**src/rtl/divider_radix2.sv**
```systemverilog
// divider_radix2: iterative 32-bit signed/unsigned restoring divider for the
// execute stage. Produces one quotient bit per cycle and returns
// {remainder, quotient} for the HI/LO path. Holds the pipeline via div_stall.

module divider_radix2 (
  input  logic        clk,
  input  logic        rst,
  input  logic        flush,
  input  logic        stall_ex,
  input  logic [31:0] a,
  input  logic [31:0] b,
  input  logic        valid,
  input  logic        sign,
  output logic        div_stall,
  output logic [63:0] result
);

  typedef enum logic [1:0] {IDLE, BUSY, DONE} state_t;

  state_t      state;
  logic [32:0] rem;
  logic [31:0] quo;
  logic [31:0] divisor;
  logic [4:0]  count;
  logic        neg_q;
  logic        neg_r;

  logic [31:0] a_mag;
  logic [31:0] b_mag;
  logic [33:0] shifted;
  logic [33:0] trial;
  logic [32:0] next_rem;
  logic [31:0] next_quo;
  logic [31:0] fix_quo;
  logic [31:0] fix_rem;

  // Operand magnitudes: signed divides work on absolute values and fix signs at the end
  always_comb begin
    a_mag = (sign && a[31]) ? (~a + 32'd1) : a;
    b_mag = (sign && b[31]) ? (~b + 32'd1) : b;
  end

  // One restoring iteration plus the sign fix-up applied on the final iteration
  always_comb begin
    shifted = {rem, quo[31]};
    trial   = shifted - {2'b00, divisor};
    if (!trial[33]) begin
      next_rem = trial[32:0];
      next_quo = {quo[30:0], 1'b1};
    end else begin
      next_rem = shifted[32:0];
      next_quo = {quo[30:0], 1'b0};
    end
    fix_quo = neg_q ? (~next_quo + 32'd1) : next_quo;
    fix_rem = neg_r ? (~next_rem[31:0] + 32'd1) : next_rem[31:0];
  end

  // Stall the pipeline while a live divide has not yet reached DONE
  assign div_stall = ~rst & valid & ~flush & (state != DONE);

  // Control FSM and datapath registers; reset beats flush, flush beats everything else
  always_ff @(posedge clk) begin
    if (rst) begin
      state   <= IDLE;
      rem     <= 33'd0;
      quo     <= 32'd0;
      divisor <= 32'd0;
      count   <= 5'd0;
      neg_q   <= 1'b0;
      neg_r   <= 1'b0;
      result  <= 64'd0;
    end else if (flush) begin
      state <= IDLE;
    end else begin
      case (state)
        IDLE: begin
          if (valid) begin
            neg_q <= sign & (a[31] ^ b[31]);
            neg_r <= sign & a[31];
            if (b == 32'd0) begin
              result <= {a, 32'hFFFF_FFFF};
              state  <= DONE;
            end else begin
              rem     <= 33'd0;
              quo     <= a_mag;
              divisor <= b_mag;
              count   <= 5'd0;
              state   <= BUSY;
            end
          end
        end
        BUSY: begin
          rem   <= next_rem;
          quo   <= next_quo;
          count <= count + 5'd1;
          if (count == 5'd31) begin
            result <= {fix_rem, fix_quo};
            state  <= DONE;
          end
        end
        DONE: begin
          if (!stall_ex) begin
            state <= IDLE;
          end
        end
        default: state <= IDLE;
      endcase
    end
  end

endmodule

```
**config.mk**
```make
export PLATFORM = ihp-sg13g2
export DESIGN_NAME = divider_radix2
export DESIGN_NICKNAME = d
export VERILOG_FILES = /design/src/rtl/divider_radix2.sv
export SDC_FILE = /design/constraint.sdc
export NUM_CORES = 1
export LEC_CHECK = 0
export ABC_AREA = 1
export ABC_CLOCK_PERIOD_IN_PS = 12080
export BUFFER_PORTS_ARGS = -buffer_cell sg13g2_buf_2
export CORE_ASPECT_RATIO = 1.1
export CORE_MARGIN = 22
export CORE_UTILIZATION = 30
export CTS_CLUSTER_DIAMETER = 60
export CTS_CLUSTER_SIZE = 4
export DETAILED_ROUTE_END_ITERATION = 12
export GPL_ROUTABILITY_DRIVEN = 0
export GPL_TIMING_DRIVEN = 1
export HOLD_SLACK_MARGIN = 0.15
export SLEW_MARGIN = 20
export SYNTH_ARGS = -nofsm -noshare
export SYNTH_HDL_FRONTEND = slang
export SYNTH_SLANG_ARGS = --single-unit
```
**constraint.sdc**
```tcl
create_clock -name clk -period 12.08 [get_ports clk]
set_clock_uncertainty 0.15 [all_clocks]
set_input_delay 1.208 -clock clk [delete_from_list [all_inputs] [get_ports clk]]
set_output_delay 1.208 -clock clk [all_outputs]
set_load 0.01 [all_outputs]
```
**ihp-sg13g2_excerpts/config.mk**
```make
# Some lines of ihp-sg13g2/config.mk
# A value set with ?= is a default, which the design's own settings replace.
export DONT_USE_CELLS += \
sg13g2_lgcp_1 \
sg13g2_sighold \
sg13g2_slgcp_1 \
sg13g2_dfrbp_2
export IO_PLACER_V ?= Metal2
export IO_PLACER_H ?= Metal3
export CORE_MARGIN ?= 17.5
export PLACE_DENSITY ?= 0.65
export MIN_ROUTING_LAYER    ?= Metal2
export MAX_ROUTING_LAYER    ?= Metal5
```
**ihp-sg13g2_excerpts/tech.lef**
```lef
# Some lines of ihp-sg13g2/lef/sg13g2_tech.lef
LAYER Metal1
  TYPE ROUTING ;
  DIRECTION HORIZONTAL ;
  PITCH 0.42 ;
  WIDTH 0.16 ;
END Metal1
LAYER Metal2
  TYPE ROUTING ;
  DIRECTION VERTICAL ;
  PITCH 0.48 ;
  WIDTH 0.20 ;
END Metal2
LAYER Metal3
  TYPE ROUTING ;
  DIRECTION HORIZONTAL ;
  PITCH 0.42 ;
  WIDTH 0.20 ;
END Metal3
LAYER Metal4
  TYPE ROUTING ;
  DIRECTION VERTICAL ;
  PITCH 0.48 ;
  WIDTH 0.20 ;
END Metal4
LAYER Metal5
  TYPE ROUTING ;
  DIRECTION HORIZONTAL ;
  PITCH 0.42 ;
  WIDTH 0.20 ;
END Metal5
# Some lines of ihp-sg13g2/lef/sg13g2_stdcell.lef
SITE CoreSite
  CLASS CORE ;
  SIZE 0.48 BY 3.78 ;
END CoreSite
```
**ihp-sg13g2_excerpts/setRC.tcl**
```tcl
# Some lines of ihp-sg13g2/setRC.tcl
# Resistance in kohm and capacitance in pF, per um of wire. Final timing uses extracted values instead.
set_layer_rc -layer Metal2 -resistance 2.53519E-03 -capacitance 1.69121E-04
set_layer_rc -layer Metal3 -resistance 1.54329E-03 -capacitance 1.82832E-04
set_layer_rc -layer Metal4 -resistance 6.31424E-04 -capacitance 1.66454E-04
set_layer_rc -layer Metal5 -resistance 6.84051E-04 -capacitance 8.57431E-05
set_wire_rc -signal -resistance 2.07259E-03 -capacitance 1.73072E-04
set_wire_rc -clock -resistance 2.48603E-03 -capacitance 1.44812E-04
```
**ihp-sg13g2_excerpts/cells.lib**
```liberty
/* An excerpt, not the whole library; the values are those that the flow read. Cells: for some kinds
   of gate, the type with the most total area after synthesis (run 1). It also covers part of the
   worst setup path after synthesis (run 1). Delay tables are given for some arcs of that path. The
   other tables are samples, cut to their first index points. Everything else is left out. */
/* ihp-sg13g2/lib/sg13g2_stdcell_typ_1p20V_25C.lib */
library (sg13g2_stdcell_typ_1p20V_25C) {
  delay_model : table_lookup;
  capacitive_load_unit (1,pf);
  leakage_power_unit : "1pW";
  time_unit : "1ns";
  voltage_unit : "1V";
  input_threshold_pct_fall : 50;
  input_threshold_pct_rise : 50;
  nom_temperature : 25;
  nom_voltage : 1.2;
  output_threshold_pct_fall : 50;
  output_threshold_pct_rise : 50;
  slew_lower_threshold_pct_fall : 20;
  slew_lower_threshold_pct_rise : 20;
  slew_upper_threshold_pct_fall : 80;
  slew_upper_threshold_pct_rise : 80;
  operating_conditions (sg13g2_stdcell_typ_1p20V_25C) {
    process : 1;
    temperature : 25;
    voltage : 1.2;
  }
  power_lut_template (POWER_7x7ds1) {
    variable_1 : input_transition_time;
    variable_2 : total_output_net_capacitance;
  }
  lu_table_template (TIMING_DELAY_7x7ds1) {
    variable_1 : input_net_transition;
    variable_2 : total_output_net_capacitance;
  }
  power_lut_template (passive_POWER_7x1ds1) {
    variable_1 : input_transition_time;
  }
  cell (sg13g2_a21oi_1) {
    area : 9.072;
    cell_leakage_power : 114.477;
    pin (Y) {
      direction : "output";
      function : "!((A1*A2)+B1)";
      internal_power () {
        related_pin : "B1";
        rise_power (POWER_7x7ds1) {
          index_1 ("0.0186, 0.0966");
          index_2 ("0.001, 0.0234");
          values ( \
            "0.00220478, 0.00264468", \
            "0.00214634, 0.00240001" \
          );
        }
      }
    }
    pin (A1) {
      direction : "input";
      capacitance : 0.00301392;
      rise_capacitance : 0.00298592;
      fall_capacitance : 0.00304192;
    }
    pin (A2) {
      direction : "input";
      capacitance : 0.00304949;
      rise_capacitance : 0.00309582;
      fall_capacitance : 0.00300316;
    }
    pin (B1) {
      direction : "input";
      capacitance : 0.00287829;
      rise_capacitance : 0.0029488;
      fall_capacitance : 0.00280779;
    }
  }
  cell (sg13g2_dfrbpq_1) {
    area : 48.9888;
    cell_leakage_power : 510.516;
    pin (Q) {
      direction : "output";
      function : "IQ";
    }
    pin (CLK) {
      direction : "input";
      capacitance : 0.00276968;
      rise_capacitance : 0.00296935;
      fall_capacitance : 0.00253673;
      internal_power () {
        rise_power (passive_POWER_7x1ds1) {
          index_1 ("0.0186, 0.0966, 0.174");
          values ( \
            "0.0110468, 0.0106605, 0.0106869" \
          );
        }
      }
    }
    pin (D) {
      direction : "input";
      capacitance : 0.00141962;
      rise_capacitance : 0.00140953;
      fall_capacitance : 0.00142972;
    }
    pin (RESET_B) {
      direction : "input";
      capacitance : 0.00508666;
      rise_capacitance : 0.00509659;
      fall_capacitance : 0.00507838;
    }
    ff (IQ,IQN) {
      clear : "RESET_B'";
      clocked_on : "CLK";
      next_state : "D";
    }
  }
  cell (sg13g2_nand2_1) {
    area : 7.2576;
    cell_leakage_power : 81.2456;
    pin (Y) {
      direction : "output";
      function : "!(A*B)";
    }
    pin (A) {
      direction : "input";
      capacitance : 0.00288593;
      rise_capacitance : 0.00292764;
      fall_capacitance : 0.00284422;
    }
    pin (B) {
      direction : "input";
      capacitance : 0.00297812;
      rise_capacitance : 0.00309603;
      fall_capacitance : 0.0028602;
    }
  }
  cell (sg13g2_nand3_1) {
    area : 9.072;
    pin (Y) {
      direction : "output";
      function : "!(A*B*C)";
      timing () {
        related_pin : "B";
        timing_sense : negative_unate;
        timing_type : combinational;
        cell_fall (TIMING_DELAY_7x7ds1) {
          index_1 ("0.0186, 0.0966, 0.174, 0.3294, 0.6408, 1.263, 2.5074");
          index_2 ("0.001, 0.0234, 0.039, 0.0648, 0.108, 0.18, 0.3");
          values ( \
            "0.0533148, 0.188643, 0.281644, 0.435409, 0.692412, 1.12095, 1.83511", \
            "0.0793009, 0.223065, 0.316535, 0.470481, 0.727995, 1.15692, 1.87092", \
            "0.0964369, 0.254611, 0.349713, 0.504202, 0.761771, 1.19054, 1.9057", \
            "0.119542, 0.308527, 0.411013, 0.569884, 0.82877, 1.25777, 1.97299", \
            "0.151558, 0.395689, 0.514605, 0.689952, 0.960926, 1.39386, 2.10871", \
            "0.19783, 0.52577, 0.675432, 0.886294, 1.19177, 1.65365, 2.38264", \
            "0.268195, 0.709684, 0.911292, 1.18024, 1.55747, 2.09096, 2.88425" \
          );
        }
      }
    }
    pin (A) {
      direction : "input";
      capacitance : 0.00287977;
      rise_capacitance : 0.00291574;
      fall_capacitance : 0.0028438;
    }
    pin (B) {
      direction : "input";
      capacitance : 0.00300949;
      rise_capacitance : 0.00311491;
      fall_capacitance : 0.00290407;
    }
    pin (C) {
      direction : "input";
      capacitance : 0.00297917;
      rise_capacitance : 0.00310025;
      fall_capacitance : 0.00285809;
    }
  }
  cell (sg13g2_nor2_1) {
    area : 7.2576;
    cell_leakage_power : 82.9235;
    pin (Y) {
      direction : "output";
      function : "!(A+B)";
    }
    pin (A) {
      direction : "input";
      capacitance : 0.00304068;
      rise_capacitance : 0.00301218;
      fall_capacitance : 0.00306918;
    }
    pin (B) {
      direction : "input";
      capacitance : 0.00291906;
      rise_capacitance : 0.00299277;
      fall_capacitance : 0.00284534;
    }
  }
  cell (sg13g2_nor4_1) {
    area : 10.8864;
    pin (Y) {
      direction : "output";
      function : "!(A+B+C+D)";
      timing () {
        related_pin : "D";
        timing_sense : negative_unate;
        timing_type : combinational;
        cell_rise (TIMING_DELAY_7x7ds1) {
          index_1 ("0.0186, 0.0966, 0.174, 0.3294, 0.6408, 1.263, 2.5074");
          index_2 ("0.001, 0.0234, 0.039, 0.0648, 0.108, 0.18, 0.3");
          values ( \
            "0.0712824, 0.340684, 0.524092, 0.827121, 1.33399, 2.17858, 3.58569", \
            "0.0957404, 0.36616, 0.550425, 0.854404, 1.36177, 2.2068, 3.61504", \
            "0.114737, 0.393262, 0.577371, 0.881373, 1.38924, 2.23396, 3.64324", \
            "0.142229, 0.450934, 0.636209, 0.939482, 1.44672, 2.29249, 3.70033", \
            "0.181979, 0.553765, 0.752806, 1.06226, 1.56895, 2.41377, 3.82111", \
            "0.239627, 0.705366, 0.941185, 1.28362, 1.81035, 2.65385, 4.05714", \
            "0.326447, 0.919395, 1.21411, 1.62979, 2.23262, 3.13332, 4.55137" \
          );
        }
      }
    }
    pin (A) {
      direction : "input";
      capacitance : 0.00298675;
      rise_capacitance : 0.0029524;
      fall_capacitance : 0.00302109;
    }
    pin (B) {
      direction : "input";
      capacitance : 0.003003;
      rise_capacitance : 0.00299387;
      fall_capacitance : 0.00301212;
    }
    pin (C) {
      direction : "input";
      capacitance : 0.00297233;
      rise_capacitance : 0.00298617;
      fall_capacitance : 0.00295848;
    }
    pin (D) {
      direction : "input";
      capacitance : 0.00283259;
      rise_capacitance : 0.00292446;
      fall_capacitance : 0.00274073;
    }
  }
  cell (sg13g2_o21ai_1) {
    area : 9.072;
    cell_leakage_power : 126.64;
    pin (Y) {
      direction : "output";
      function : "!((A1+A2)*B1)";
    }
    pin (A1) {
      direction : "input";
      capacitance : 0.00337155;
      rise_capacitance : 0.00346418;
      fall_capacitance : 0.00327892;
    }
    pin (A2) {
      direction : "input";
      capacitance : 0.0033406;
      rise_capacitance : 0.00352754;
      fall_capacitance : 0.00315366;
    }
    pin (B1) {
      direction : "input";
      capacitance : 0.00320963;
      rise_capacitance : 0.00329962;
      fall_capacitance : 0.00311964;
    }
  }
  cell (sg13g2_or2_1) {
    area : 9.072;
    pin (X) {
      direction : "output";
      function : "(A+B)";
      timing () {
        related_pin : "B";
        timing_sense : positive_unate;
        timing_type : combinational;
        cell_fall (TIMING_DELAY_7x7ds1) {
          index_1 ("0.0186, 0.0966, 0.174, 0.3294, 0.6408, 1.263, 2.5074");
          index_2 ("0.001, 0.0234, 0.039, 0.0648, 0.108, 0.18, 0.3");
          values ( \
            "0.0860163, 0.150795, 0.186651, 0.244755, 0.340859, 0.500857, 0.767174", \
            "0.117977, 0.183621, 0.219802, 0.277703, 0.373874, 0.533891, 0.800031", \
            "0.140645, 0.207804, 0.244218, 0.302437, 0.398807, 0.558768, 0.825166", \
            "0.173712, 0.24389, 0.280525, 0.338969, 0.435678, 0.595908, 0.862273", \
            "0.219241, 0.296161, 0.333912, 0.39195, 0.488291, 0.648049, 0.914875", \
            "0.278542, 0.368128, 0.406942, 0.465618, 0.561354, 0.720658, 0.987016", \
            "0.355177, 0.464747, 0.507278, 0.568846, 0.667107, 0.827075, 1.09223" \
          );
        }
      }
    }
    pin (A) {
      direction : "input";
      capacitance : 0.00246875;
      rise_capacitance : 0.0024593;
      fall_capacitance : 0.00247819;
    }
    pin (B) {
      direction : "input";
      capacitance : 0.00229712;
      rise_capacitance : 0.00234896;
      fall_capacitance : 0.00224527;
    }
  }
}
```
Use of the excerpt's cells after synthesis (run 1).
Cells by type: dfrbpq_1 (number 170, area 8328.1 µm²); a21oi_1 (number 241, area 2186.4 µm²); o21ai_1 (number 219, area 1986.8 µm²); nand2_1 (number 231, area 1676.5 µm²); nor2_1 (number 162, area 1175.7 µm²); nand3_1 (number 64, area 580.6 µm²); nor4_1 (number 8, area 87.1 µm²); or2_1 (number 1, area 9.1 µm²); other types (23) (number 612, area 5432.0 µm²); all cells (number 1708, area 21462.3 µm²).

Worst setup path after synthesis (run 1), arc by arc. Ideal clock, no wire load.

Path kind: input port to flip-flop. Arrival at the input port: 1.2080 ns.

Arcs: inv_1 (timing arc A to Y, transitions fall to rise, input transition 0.0000 ns, fanout 3, load capacitance 0.0119 pF, arc delay 0.0445 ns); nand3_1 (timing arc B to Y, transitions rise to fall, input transition 0.0523 ns, fanout 2, load capacitance 0.0051 pF, arc delay 0.0899 ns); or2_1 (timing arc B to X, transitions fall to fall, input transition 0.0697 ns, fanout 3, load capacitance 0.0084 pF, arc delay 0.1286 ns); nor4_1 (timing arc D to Y, transitions fall to rise, input transition 0.0444 ns, fanout 3, load capacitance 0.0089 pF, arc delay 0.1744 ns); nand3_1 (timing arc A to Y, transitions rise to fall, input transition 0.2098 ns, fanout 2, load capacitance 0.0057 pF, arc delay 0.1275 ns); nor2_1 (timing arc B to Y, transitions fall to rise, input transition 0.1016 ns, fanout 2, load capacitance 0.0059 pF, arc delay 0.0912 ns); inv_1 (timing arc A to Y, transitions rise to fall, input transition 0.0811 ns, fanout 2, load capacitance 0.0060 pF, arc delay 0.0520 ns); nor3_1 (timing arc C to Y, transitions fall to rise, input transition 0.0364 ns, fanout 2, load capacitance 0.0059 pF, arc delay 0.1050 ns); nand2_1 (timing arc A to Y, transitions rise to fall, input transition 0.1148 ns, fanout 2, load capacitance 0.0057 pF, arc delay 0.0807 ns); nor2_1 (timing arc B to Y, transitions fall to rise, input transition 0.0609 ns, fanout 2, load capacitance 0.0059 pF, arc delay 0.0784 ns); inv_1 (timing arc A to Y, transitions rise to fall, input transition 0.0741 ns, fanout 1, load capacitance 0.0028 pF, arc delay 0.0398 ns); nor2_1 (timing arc B to Y, transitions fall to rise, input transition 0.0261 ns, fanout 2, load capacitance 0.0059 pF, arc delay 0.0670 ns); [... 11 more ...]; nor2_1 (timing arc B to Y, transitions fall to rise, input transition 0.0338 ns, fanout 3, load capacitance 0.0089 pF, arc delay 0.0874 ns); nand3_1 (timing arc A to Y, transitions rise to fall, input transition 0.0930 ns, fanout 3, load capacitance 0.0083 pF, arc delay 0.1162 ns); or3_1 (timing arc C to X, transitions fall to fall, input transition 0.1018 ns, fanout 3, load capacitance 0.0083 pF, arc delay 0.1674 ns); or3_1 (timing arc C to X, transitions fall to fall, input transition 0.0507 ns, fanout 3, load capacitance 0.0079 pF, arc delay 0.1475 ns); nand2_1 (timing arc A to Y, transitions fall to rise, input transition 0.0491 ns, fanout 2, load capacitance 0.0065 pF, arc delay 0.0486 ns); nand2_1 (timing arc A to Y, transitions rise to fall, input transition 0.0466 ns, fanout 1, load capacitance 0.0022 pF, arc delay 0.0439 ns); buf_1 (timing arc A to X, transitions fall to fall, input transition 0.0310 ns, fanout 5, load capacitance 0.0118 pF, arc delay 0.0845 ns); inv_1 (timing arc A to Y, transitions fall to rise, input transition 0.0460 ns, fanout 4, load capacitance 0.0099 pF, arc delay 0.0562 ns); buf_2 (timing arc A to X, transitions rise to rise, input transition 0.0526 ns, fanout 10, load capacitance 0.0264 pF, arc delay 0.1115 ns); buf_1 (timing arc A to X, transitions rise to rise, input transition 0.0652 ns, fanout 10, load capacitance 0.0353 pF, arc delay 0.1688 ns); o21ai_1 (timing arc A2 to Y, transitions rise to fall, input transition 0.1517 ns, fanout 1, load capacitance 0.0028 pF, arc delay 0.0811 ns); a21oi_1 (timing arc B1 to Y, transitions fall to rise, input transition 0.0509 ns, fanout 1, load capacitance 0.0014 pF, arc delay 0.0580 ns).

Arrival time: 4.2930 ns. Data required time: 11.8058 ns. Setup slack: 7.5127 ns.

==> summary.txt, run 1 <==
run status: finished, violations left
failing checks: max-fanout violations
total clock sinks: 170
Post-Syn Area: 0.02146 sq mm
Reg power frac: 0.419
Post-Syn Instances: 1708
Global Route Usage Sum: 0.07192
Routed WL: 53770 microns
Skew-Pair Late Insertion Delay: 0.30 ns
HP Class: flop to flop
synth warn: 1
critical path data arrival time: 5.38 ns
PortBufs: 134
RSZ-0062 raised after global routing: no
Synth area leaders: dfrbpq_1, a21oi_1, o21ai_1, nand2_1, nor2_1
sw power: 0.0004700 W
first drt pass iteration count: 5
WL per Instance: 25.70 microns
Detail Route Antenna Nets: 0
max-fanout violation count: 1
flops & latches, synth: 170
vias per cell: 5.856
CTS buffer count: 49
max incr delay on CP: 0.36 ns
Critical Path Slowest Stage Cell: nand4_1
Die Wd: 299.0 microns
xor-xnor portion of the synthesized cell area: 0.05140
CTS resizes: 0
postcts setup bufs: 0
power density over the cells: 75.42 mW/mm^2
largest family of logic cells by synthesized area: simple AND/OR/NAND/NOR gates
largest net degree at the start of global routing: 17
crit path to: result[57]$_SDFFE_PP0P_
CTS tree: built
layout overhead on the synthesized area: 22.67%
initial antenna violation count: 0
first-pass GRT wire length: 81360 microns
well tap count: 0
period utilization: 0.4445
endpoints failing setup: 0
num rows: 74
Max Cap Viol: 0
Synth top area share: 0.3880
Top Ports: 135
htree depth: 5
HP Start: divisor[24]$_SDFFE_PP0P_
Top cell by count, worst path: nand2_2
Initial Util: 0.3010
Slew HR: 0.8368
fmax: 186.2 MHz
clock share of power: 0.413
most frequent cells in the layout: a21oi_1, nand2_1, o21ai_1
mux share of post-synthesis cell area: 0
critical path class: flop to flop
Layout Cells excl Fill: 2092
die area: 0.09704 sq mm
final setup TNS: 0 ns
Critical Path RT: 12.09 ns
vias in the first global route: 11970
GRT overflow: 0
final hold viol count: 0
leakage power: 2917 nW
die height: 324.5 microns
area leader, netlist: dfrbpq_1
Slew Viols, Final: 0
commonest non-fill, non-tap cell in the layout: a21oi_1
maximum buffer depth of the clock tree: 3
element type at the critical path end: flop
Worst Max-Slew Pin Slew: 0.4091 ns
routed vias: 12250
RR Startpoint: quo[31]$_SDFFE_PP0P_
Worst-path clk slew: 0.02 ns
share of cells above drive strength 1: 0.1037
Comb pwr share: 0.168
simple-gate share of the synthesized area: 0.2532
R2R depth: 46
fillers: 4703
DR iter-0 viols: 709
# nets final: 2154
hold_buf cts: 2
Max IR drop VDD: 0.001650 V
Residual DRC: 0
FF-to-FF setup slack: 6.71 ns
placed cell count: 2031
Mean Syn Cell Area: 12.57 sq um
sequential-to-total area share from yosys stat: 0.3880
switch share: 0.2367
Detailed Place HPWL: 44540 microns
CTS Root Cell: buf_16
Netlist cell types: 31
Compound-Gate Fraction of Synth Area: 0.2183
cell-internal power: 0.001513 W
min Tclk post-route: 5.369 ns
Core Footprint: 0.07130 sq mm
reg2reg end: result[57]$_SDFFE_PP0P_
Crit Path Max Fanout: 6
Diodes inserted: 0
CP startpoint kind: flop
crit path from: quo[31]$_SDFFE_PP0P_
==> flip-flops by register name, summed over array words and instances (netlist names) <==
register and count:
count 5, quo 32, divisor 32, neg_r 1, result 64, neg_q 1
state 2, rem 33
==> through the flow <==
step | setup WS (ns) | area (sq um) | power, W | hold WS, ns | util
after floorplan | 7.513 | 22690 | 0.001070 | 0.1117 | -
after global placement | 6.471 | 24020 | 0.001159 | 0.1296 | 0.3369
after detailed placement | 6.423 | 24020 | 0.001166 | 0.1409 | 0.3369
after CTS | 6.743 | 26330 | 0.001988 | 0.1518 | 0.3693
after global routing | 6.138 | 26330 | 0.002060 | 0.1679 | 0.3693
final | 6.711 | 26330 | 0.001986 | 0.1478 | 0.3693
==> power by group through the flow <==
stage | Clock [W] | Combinational, W | Sequential, W
floorplan | 0 | 0.000241 | 0.000829
global placement | 0 | 0.000323 | 0.000836
detailed placement | 0 | 0.000330 | 0.000836
CTS | 0.000824 | 0.000332 | 0.000831
global route | 0.000850 | 0.000375 | 0.000835
finish | 0.000821 | 0.000334 | 0.000831
==> worst min path at each step <==
stage,endpoint,slack [ns],cells past startpoint
after global placement,count[3]$_SDFFE_PP0P_,0.13,2
after global routing,divisor[10]$_SDFFE_PP0P_,0.17,2
after floorplan,count[3]$_SDFFE_PP0P_,0.11,2
after detailed placement,count[2]$_SDFFE_PP0P_,0.14,1
final,divisor[24]$_SDFFE_PP0P_,0.15,2
after CTS,divisor[24]$_SDFFE_PP0P_,0.15,2
==> worst max-delay path: cells and delay by family (launching register included) <==
kind            cells  cell delay (ns)
compound gates      3             0.45
buf+inv             2             0.33
flops               1             0.27
simple gates       41             4.00
==> area by class of cell <==
cell class              count  area, sq um  share of cell area
clock buffers              49         2223             0.08442
clock inverters            10        54.43            0.002067
inverters                 209         1149             0.04362
multi-input cells        1228        11220              0.4262
flip-flops and latches    170         8328              0.3163
tie cells                 170         1234             0.04686
repair buffers            256         2119             0.08049
==> cells in the mapped netlist <==
library cell	instances
a21oi_1	241
nand2_1	231
o21ai_1	219
inv_1	207
dfrbpq_1	170
nor2_1	162
buf_1	94
nand3_1	64
xnor2_1	57
nor3_1	54
nor2b_1	29
nand2_2	25
a221oi_1	23
nand2b_1	20
xor2_1	19
and2_1	16
nand3b_1	14
nand4_1	11
and3_1	10
a21o_1	8
nor4_1	8
a22oi_1	7
nor3_2	5
buf_2	4
inv_4	2
nor2_2	2
or3_1	2
buf_4	1
buf_8	1
or2_1	1
tiehi	1
==> metal layers <==
layer,vias up,wire [microns],GRT usage
Metal1,6353,-,-
Metal2,5514,26750,0.1724
Metal4,2,3515,0.008664
Metal3,382,23500,0.1133
Metal5,-,7,0
==> kinds of logic after synthesis <==
group                  count (synthesis)
AO/OA/AOI/OAI                        498
AND/OR/NAND/NOR                      654
XOR/XNOR                              76
flip-flops                           170
other                                  1
buffers and inverters                309
Note: power is estimated with default switching activity, not from simulation.
==> run 2, diff against run 1 <==
Settings changed: ABC_AREA 1 to 0, ABC_CLOCK_PERIOD_IN_PS 12080 to 5270.
Clock period 12.08 ns to 5.27 ns, I/O delays scaled along.
==> summary.txt, run 2 <==
commonest non-fill, non-tap cell in the layout: nand2_1
maximum buffer depth of the clock tree: 3 (unchanged)
sw power: 0.0008607 W (+83%)
failing checks: max-fanout violations
PortBufs: 134 (unchanged)
FF-to-FF setup slack: 1.47 ns (-5.24 ns)
hold_buf cts: 0 (-2)
area leader, netlist: dfrbpq_1
well tap count: 0 (unchanged)
Critical Path Slowest Stage Cell: nand4_1
Worst-path clk slew: 0.02 ns (about the same)
Crit Path Max Fanout: 8 (+2)
Synth top area share: 0.3308 (-0.05719)
Skew-Pair Late Insertion Delay: 0.29 ns (about the same)
layout overhead on the synthesized area: 13.48%
vias per cell: 6.282 (+7.3%)
Initial Util: 0.3016 (+0.0005704)
CTS buffer count: 49 (unchanged)
Worst Slack Setup Final: 1.473 ns (-5.238 ns)
Compound-Gate Fraction of Synth Area: 0.1702 (-0.04804)
Top cell by count, worst path: nand4_1
top-count cell post-synth: nand2_1
CP startpoint kind: flop
CTS tree: built
HP Class: flop to flop
Residual DRC: 0 (unchanged)
Max Cap Viol: 0 (unchanged)
RSZ-0062 raised after global routing: no
Routed WL: 61870 microns (+15%)
Max IR drop VDD: 0.003324 V (+100%)
Post-Syn Area: 0.02517 sq mm (+17%)
Post-Syn Instances: 1945 (+14%)
run status: finished, violations left
most frequent cells in the layout: nand2_1, nor2_1, o21ai_1
leakage power: 3556 nW (+22%)
postcts setup bufs: 0 (unchanged)
Diodes inserted: 0 (unchanged)
endpoints failing setup: 0 (unchanged)
switch share: 0.2059 (-0.03081)
DR iter-0 viols: 881 (+24%)
Core Footprint: 0.08346 sq mm (+17%)
top post-synthesis cells by count: nand2_1, nor2_1, o21ai_1
Slew Viols, Final: 0 (unchanged)
final hold viol count: 0 (unchanged)
Mean Syn Cell Area: 12.94 sq um (+3.0%)
min Tclk post-route: 3.797 ns (-1.572 ns)
first drt pass iteration count: 5 (unchanged)
power density over the cells: 146.4 mW/mm^2 (+94%)
Detailed Place HPWL: 51020 microns (+15%)
clock share of power: 0.453 (+0.040)
period utilization: 0.7205 (+0.2760)
# nets final: 2239 (+3.9%)
Top reg by flops: result
critical path class: flop to flop
first-pass GRT wire length: 93350 microns (+15%)
routed vias: 13680 (+12%)
mux share of post-synthesis cell area: 0.009370 (+0.009370)
Post-Place Setup Slack: 1.302 ns (-5.121 ns)
Worst Max-Slew Pin Slew: 0.4477 ns (+0.03853 ns)
Global Route Usage Sum: 0.07139 (-0.0005374)
max-fanout violation count: 1 (unchanged)
initial antenna violation count: 0 (unchanged)
sequential-to-total area share from yosys stat: 0.3308 (-0.05719)
Slew HR: 0.8215 (-0.01536)
Design Area, Final: 0.02857 sq mm (+8.5%)
Top Ports: 135 (unchanged)
largest family of logic cells by synthesized area: simple AND/OR/NAND/NOR gates
Netlist cell types: 38 (+23%)
Area after DPL: 0.02629 sq mm (+9.5%)
final setup TNS: 0 ns (unchanged)
die area: 0.1114 sq mm (+15%)
Reg power frac: 0.437 (+0.018)
cell-internal power: 0.003317 W (+120%)
CP cell instances: nor2b_2 > a221oi_1 > o21ai_1 > a21o_2 > a21o_2 > nand4_1 > nand3_1 > nand4_1 > nor4_2 > nand4_1 > nor4_2 > nand3b_1 > o21ai_1 > xor2_1 > a21oi_1
worst path bufs/invs: 0 (-2)
max incr delay on CP: 0.34 ns (-0.02 ns)
htree depth: 5 (unchanged)
share of cells above drive strength 1: 0.09830 (-0.005428)
Regs by FF count: result: 64 flops, rem: 33 flops
critical path data arrival time: 3.81 ns (-1.57 ns)
simple-gate share of the synthesized area: 0.2927 (+0.03952)
num rows: 80 (+8.1%)
total clock sinks: 170 (unchanged)
Die Wd: 320.2 microns (+7.1%)
Comb pwr share: 0.110 (-0.058)
ys flop type: dfrbpq_1
CTS Root Cell: buf_16
die height: 347.8 microns (+7.2%)
flops & latches, synth: 170 (unchanged)
critical path's top delay family: simple AND/OR/NAND/NOR gates
CTS resizes: 0 (unchanged)
fmax: 263.4 MHz (+41%)
xor-xnor portion of the synthesized cell area: 0.09226 (+0.04086)
WL per Instance: 28.42 microns (+11%)
max reg flops: 64 (unchanged)
GRT overflow: 0 (unchanged)
vias in the first global route: 13290 (+11%)
Synth area leaders: dfrbpq_1, nand2_1, o21ai_1, a21oi_1, xnor2_1
element type at the critical path end: flop
Critical Path RT: 5.29 ns (-6.80 ns)
synth warn: 1 (unchanged)
final hold slack: 0.1490 ns (+0.001211 ns)
Detail Route Antenna Nets: 0 (unchanged)
largest net degree at the start of global routing: 17 (unchanged)
## run 2: cell count changes in the layout (fill, tap and decap cells not counted), sizes merged, moves of 16 or more
cell    previous run  this run
nand2            256       226
or2                1        28
a21oi            241       177
nor2b             29        47
xnor2             57        99
nor2             164       201
a21o               8        26
nor4               8        24
o21ai            219       180
nor3              59       104
inv              219        72
nand2b            20        59
nand4             11        27
xor2              19        61
## run 2: routing by layer
metal	up-vias	routed length [microns]	track usage
Metal1	6886	-	-
Metal2	6222	30230	0.1723
Metal3	559	28160	0.1174
Metal4	8	3425	0.001292
Metal5	-	65	0
## run 2: cell families after synthesis
family	Yosys count
AOI/OAI and AO/OA	435
xor gates and xnor gates	160
buffers and inverters	324
DFF	170
muxes	13
other	1
and+or+nand+nor	842
## run 2: cell type report
type / count / area (sq um)
tie cells: 170 / 1234
inverters: 62 / 339.3
fillers: 5539 / 54900
flip-flops and latches: 170 / 8328
repair buffers: 266 / 2175
clock buffers: 49 / 2223
multi-input cells: 1450 / 14210
clock inverters: 10 / 54.43
## run 2: worst register-to-register path: stages, from the launching register on
cell and delay (ns):
dfrbpq_1 0.21, nor2b_2 0.15, a221oi_1 0.10, o21ai_1 0.33
a21o_2 0.22, a21o_2 0.14, nand4_1 0.32, nand3_1 0.24
nand4_1 0.34, nor4_2 0.31, nand4_1 0.32, nor4_2 0.26
nand3b_1 0.19, o21ai_1 0.17, xor2_1 0.14, a21oi_1 0.07
## run 2: worst paths after layout
kind / from / end / cells after the start
setup / recovery: divisor[0]$_SDFFE_PP0P_ / result[30]$_SDFFE_PP0P_ / 15
hold / removal: result[35]$_SDFFE_PP0P_ / result[35]$_SDFFE_PP0P_ / 2
setup reg to reg: divisor[0]$_SDFFE_PP0P_ / result[30]$_SDFFE_PP0P_ / 15
hold reg to reg: result[35]$_SDFFE_PP0P_ / result[35]$_SDFFE_PP0P_ / 2
## run 2: power by group through the flow
stage,sequential [W],clock (W),combinational [W]
final,0.00183,0.00189,0.000458
after global routing,0.00183,0.00196,0.000508
after CTS,0.00183,0.00190,0.000451
after detailed placement,0.00184,0,0.000449
after global placement,0.00184,0,0.000439
after floorplan,0.00181,0,0.000382
## run 2: through the flow
step | util | total power [W] | cells
2_1_floorplan | - | 0.002197 | 2114
3_3_place_gp | 0.3150 | 0.002279 | 2118
3_5_place_dp | 0.3150 | 0.002290 | 2118
4_1_cts | 0.3423 | 0.004182 | 2177
5_1_grt | 0.3423 | 0.004300 | 2177
6_report | 0.3423 | 0.004181 | 2177
==> run 3, diff against run 2 <==
Settings changed: ABC_CLOCK_PERIOD_IN_PS 5270 to 3400.
Clock period 5.27 ns to 3.4 ns, I/O delays scaled along.
==> summary.txt, run 3 (synthesized netlist as in run 2, its figures left out) <==
die area: 0.1114 sq mm (unchanged)
vias in the first global route: 13880 (+4.4%)
htree depth: 5 (unchanged)
failing checks: max-fanout violations
run status: finished, violations left
max reg flops: 64 (unchanged)
CP cell instances: dlygate4sd3_1 > buf_2 > nor4_2 > and4_1 > nand4_1 > or4_1 > nor4_2 > nand4_1 > nor2_1 > nand2b_2 > or3_1 > a21oi_1 > nand2b_1 > buf_2 > buf_2 > buf_1 > nor3_1 > a21oi_1 > nor2_1
Max IR drop VDD: 0.007826 V (+140%)
largest net degree at the start of global routing: 17 (unchanged)
Metal3 Routed Length: 28490 microns (+1.2%)
Slew HR: 0.8425 (+0.02102)
Residual DRC: 0 (unchanged)
vias per cell: 6.084 (-3.2%)
commonest non-fill, non-tap cell in the layout: nand2_1
max incr delay on CP: 0.36 ns (+0.02 ns)
Regs by FF count: result: 64 flops, rem: 33 flops
die height: 347.8 microns (unchanged)
share of cells above drive strength 1: 0.1066 (+0.008332)
final hold slack: 0.1581 ns (+0.009064 ns)
critical path class: primary input to flop
Metal4 wire len: 3586 microns (+4.7%)
Global Route Usage Sum: 0.07282 (+0.001429)
Routed WL: 63010 microns (+1.8%)
Worst Max-Slew Pin Slew: 0.3950 ns (-0.05269 ns)
leakage power: 3487 nW (-2.0%)
CP startpoint kind: primary input
DR iter-0 viols: 753 (-15%)
initial antenna violation count: 0 (unchanged)
total clock sinks: 170 (unchanged)
Initial Util: 0.3016 (unchanged)
Detailed Place HPWL: 51980 microns (+1.9%)
Top Ports: 135 (unchanged)
Seq. cell area: 0.008330 sq mm (about the same)
max-fanout violation count: 1 (unchanged)
power density over the cells: 219.6 mW/mm^2 (+50%)
Die Wd: 320.2 microns (unchanged)
layout overhead on the synthesized area: 18.24%
critical path data arrival time: 3.28 ns (-0.53 ns)
CTS Root Cell: buf_16
Crit Path Max Fanout: 8 (unchanged)
placed cell count: 2214 (+4.5%)
endpoints failing setup: 0 (unchanged)
Worst-path clk slew: 0.02 ns (about the same)
Skew-Pair Late Insertion Delay: 0.30 ns (about the same)
Core Footprint: 0.08346 sq mm (unchanged)
PortBufs: 134 (unchanged)
min Tclk post-route: 3.253 ns
Top cell by count, worst path: buf_2
num rows: 80 (unchanged)
Max Cap Viol: 0 (unchanged)
well tap count: 0 (unchanged)
first-pass GRT wire length: 95680 microns (+2.5%)
# nets final: 2369 (+5.8%)
period utilization: 0.9569
CTS tree: built
Critical Path Slowest Stage Cell: dlygate4sd3_1
fmax: 307.4 MHz
Detail Route Antenna Nets: 0 (unchanged)
Post-Place Setup Slack: 0.1277 ns (-1.174 ns)
first drt pass iteration count: 5 (unchanged)
maximum buffer depth of the clock tree: 3 (unchanged)
area of the multi-input gates: 0.01424 sq mm (+0.20%)
Diodes inserted: 0 (unchanged)
final hold viol count: 0 (unchanged)
HP Class: flop to flop
routed vias: 14040 (+2.6%)
CTS buffer count: 49 (unchanged)
Metal2 WL: 30930 microns (+2.3%)
most frequent cells in the layout: nand2_1, buf_1, nor2_1
WL per Instance: 27.31 microns (-3.9%)
Critical Path RT: 3.43 ns (-1.86 ns)
GRT overflow: 0 (unchanged)
Worst Slack Setup Final: 0.1467 ns (-1.326 ns)
Top reg by flops: result
element type at the critical path end: flop
Layout Cells excl Fill: 2307 (+6.0%)
fillers: 5509 (-0.54%)
Slew Viols, Final: 0 (unchanged)
final core occ: 0.3566 (+0.01435)
[run 3: worst paths after layout]
path	end	start	slack, ns	depth (start not counted)
setup reg to reg	result[63]$_SDFFE_PP0P_	divisor[8]$_SDFFE_PP0P_	0.17	16
setup / recovery	rem[2]$_SDFFE_PP0P_	b[0]	0.15	19
hold reg to reg	result[32]$_SDFFE_PP0P_	result[32]$_SDFFE_PP0P_	0.16	2
hold / removal	result[32]$_SDFFE_PP0P_	result[32]$_SDFFE_PP0P_	0.16	2
[run 3: critical path: cells and delay by family]
family          cells  cell delay [ns]
simple gates       12             1.83
buf+inv             5             0.90
compound gates      2             0.20
[run 3: cell type report]
type | count | share of cell area
inverter | 62 | 0.01140
clock buffer | 49 | 0.07468
sequential | 170 | 0.2799
multi-input combinational | 1450 | 0.4785
tie | 170 | 0.04145
timing repair buffer | 396 | 0.1123
clock inverter | 10 | 0.001829
[run 3: per-stage QoR]
step                instance area [sq um]  setup TNS (ns)  power [W]
finish                              29760               0   0.006537
global route                        29760         -0.1297   0.006730
CTS                                 29560               0   0.006527
detailed placement                  27050               0   0.003583
global placement                    27050               0   0.003563
floorplan                           26400               0   0.003404
[run 3: timing repair]
action,in CTS,in global routing
hold endpoints to repair,15,0
hold buffers,14,0
setup endpoints to repair,0,90
setup buffers,0,20
gates resized for setup,0,12
[run 3: routing by layer]
layer / up-vias / share of wire / GRT usage
Metal1: 7153 / - / -
Metal2: 6367 / 0.49 / 0.1737
Metal3: 513 / 0.45 / 0.1191
Metal4: 2 / 0.057 / 0.004219
Metal5: - / 0.000063 / 0
[run 3: where the power goes]
group	total, W	internal [W]	switching [W]
Combinational	0.000769	0.000304	0.000465
Clock	0.00294	0.00210	0.000836
Sequential	0.00283	0.00278	0.0000496
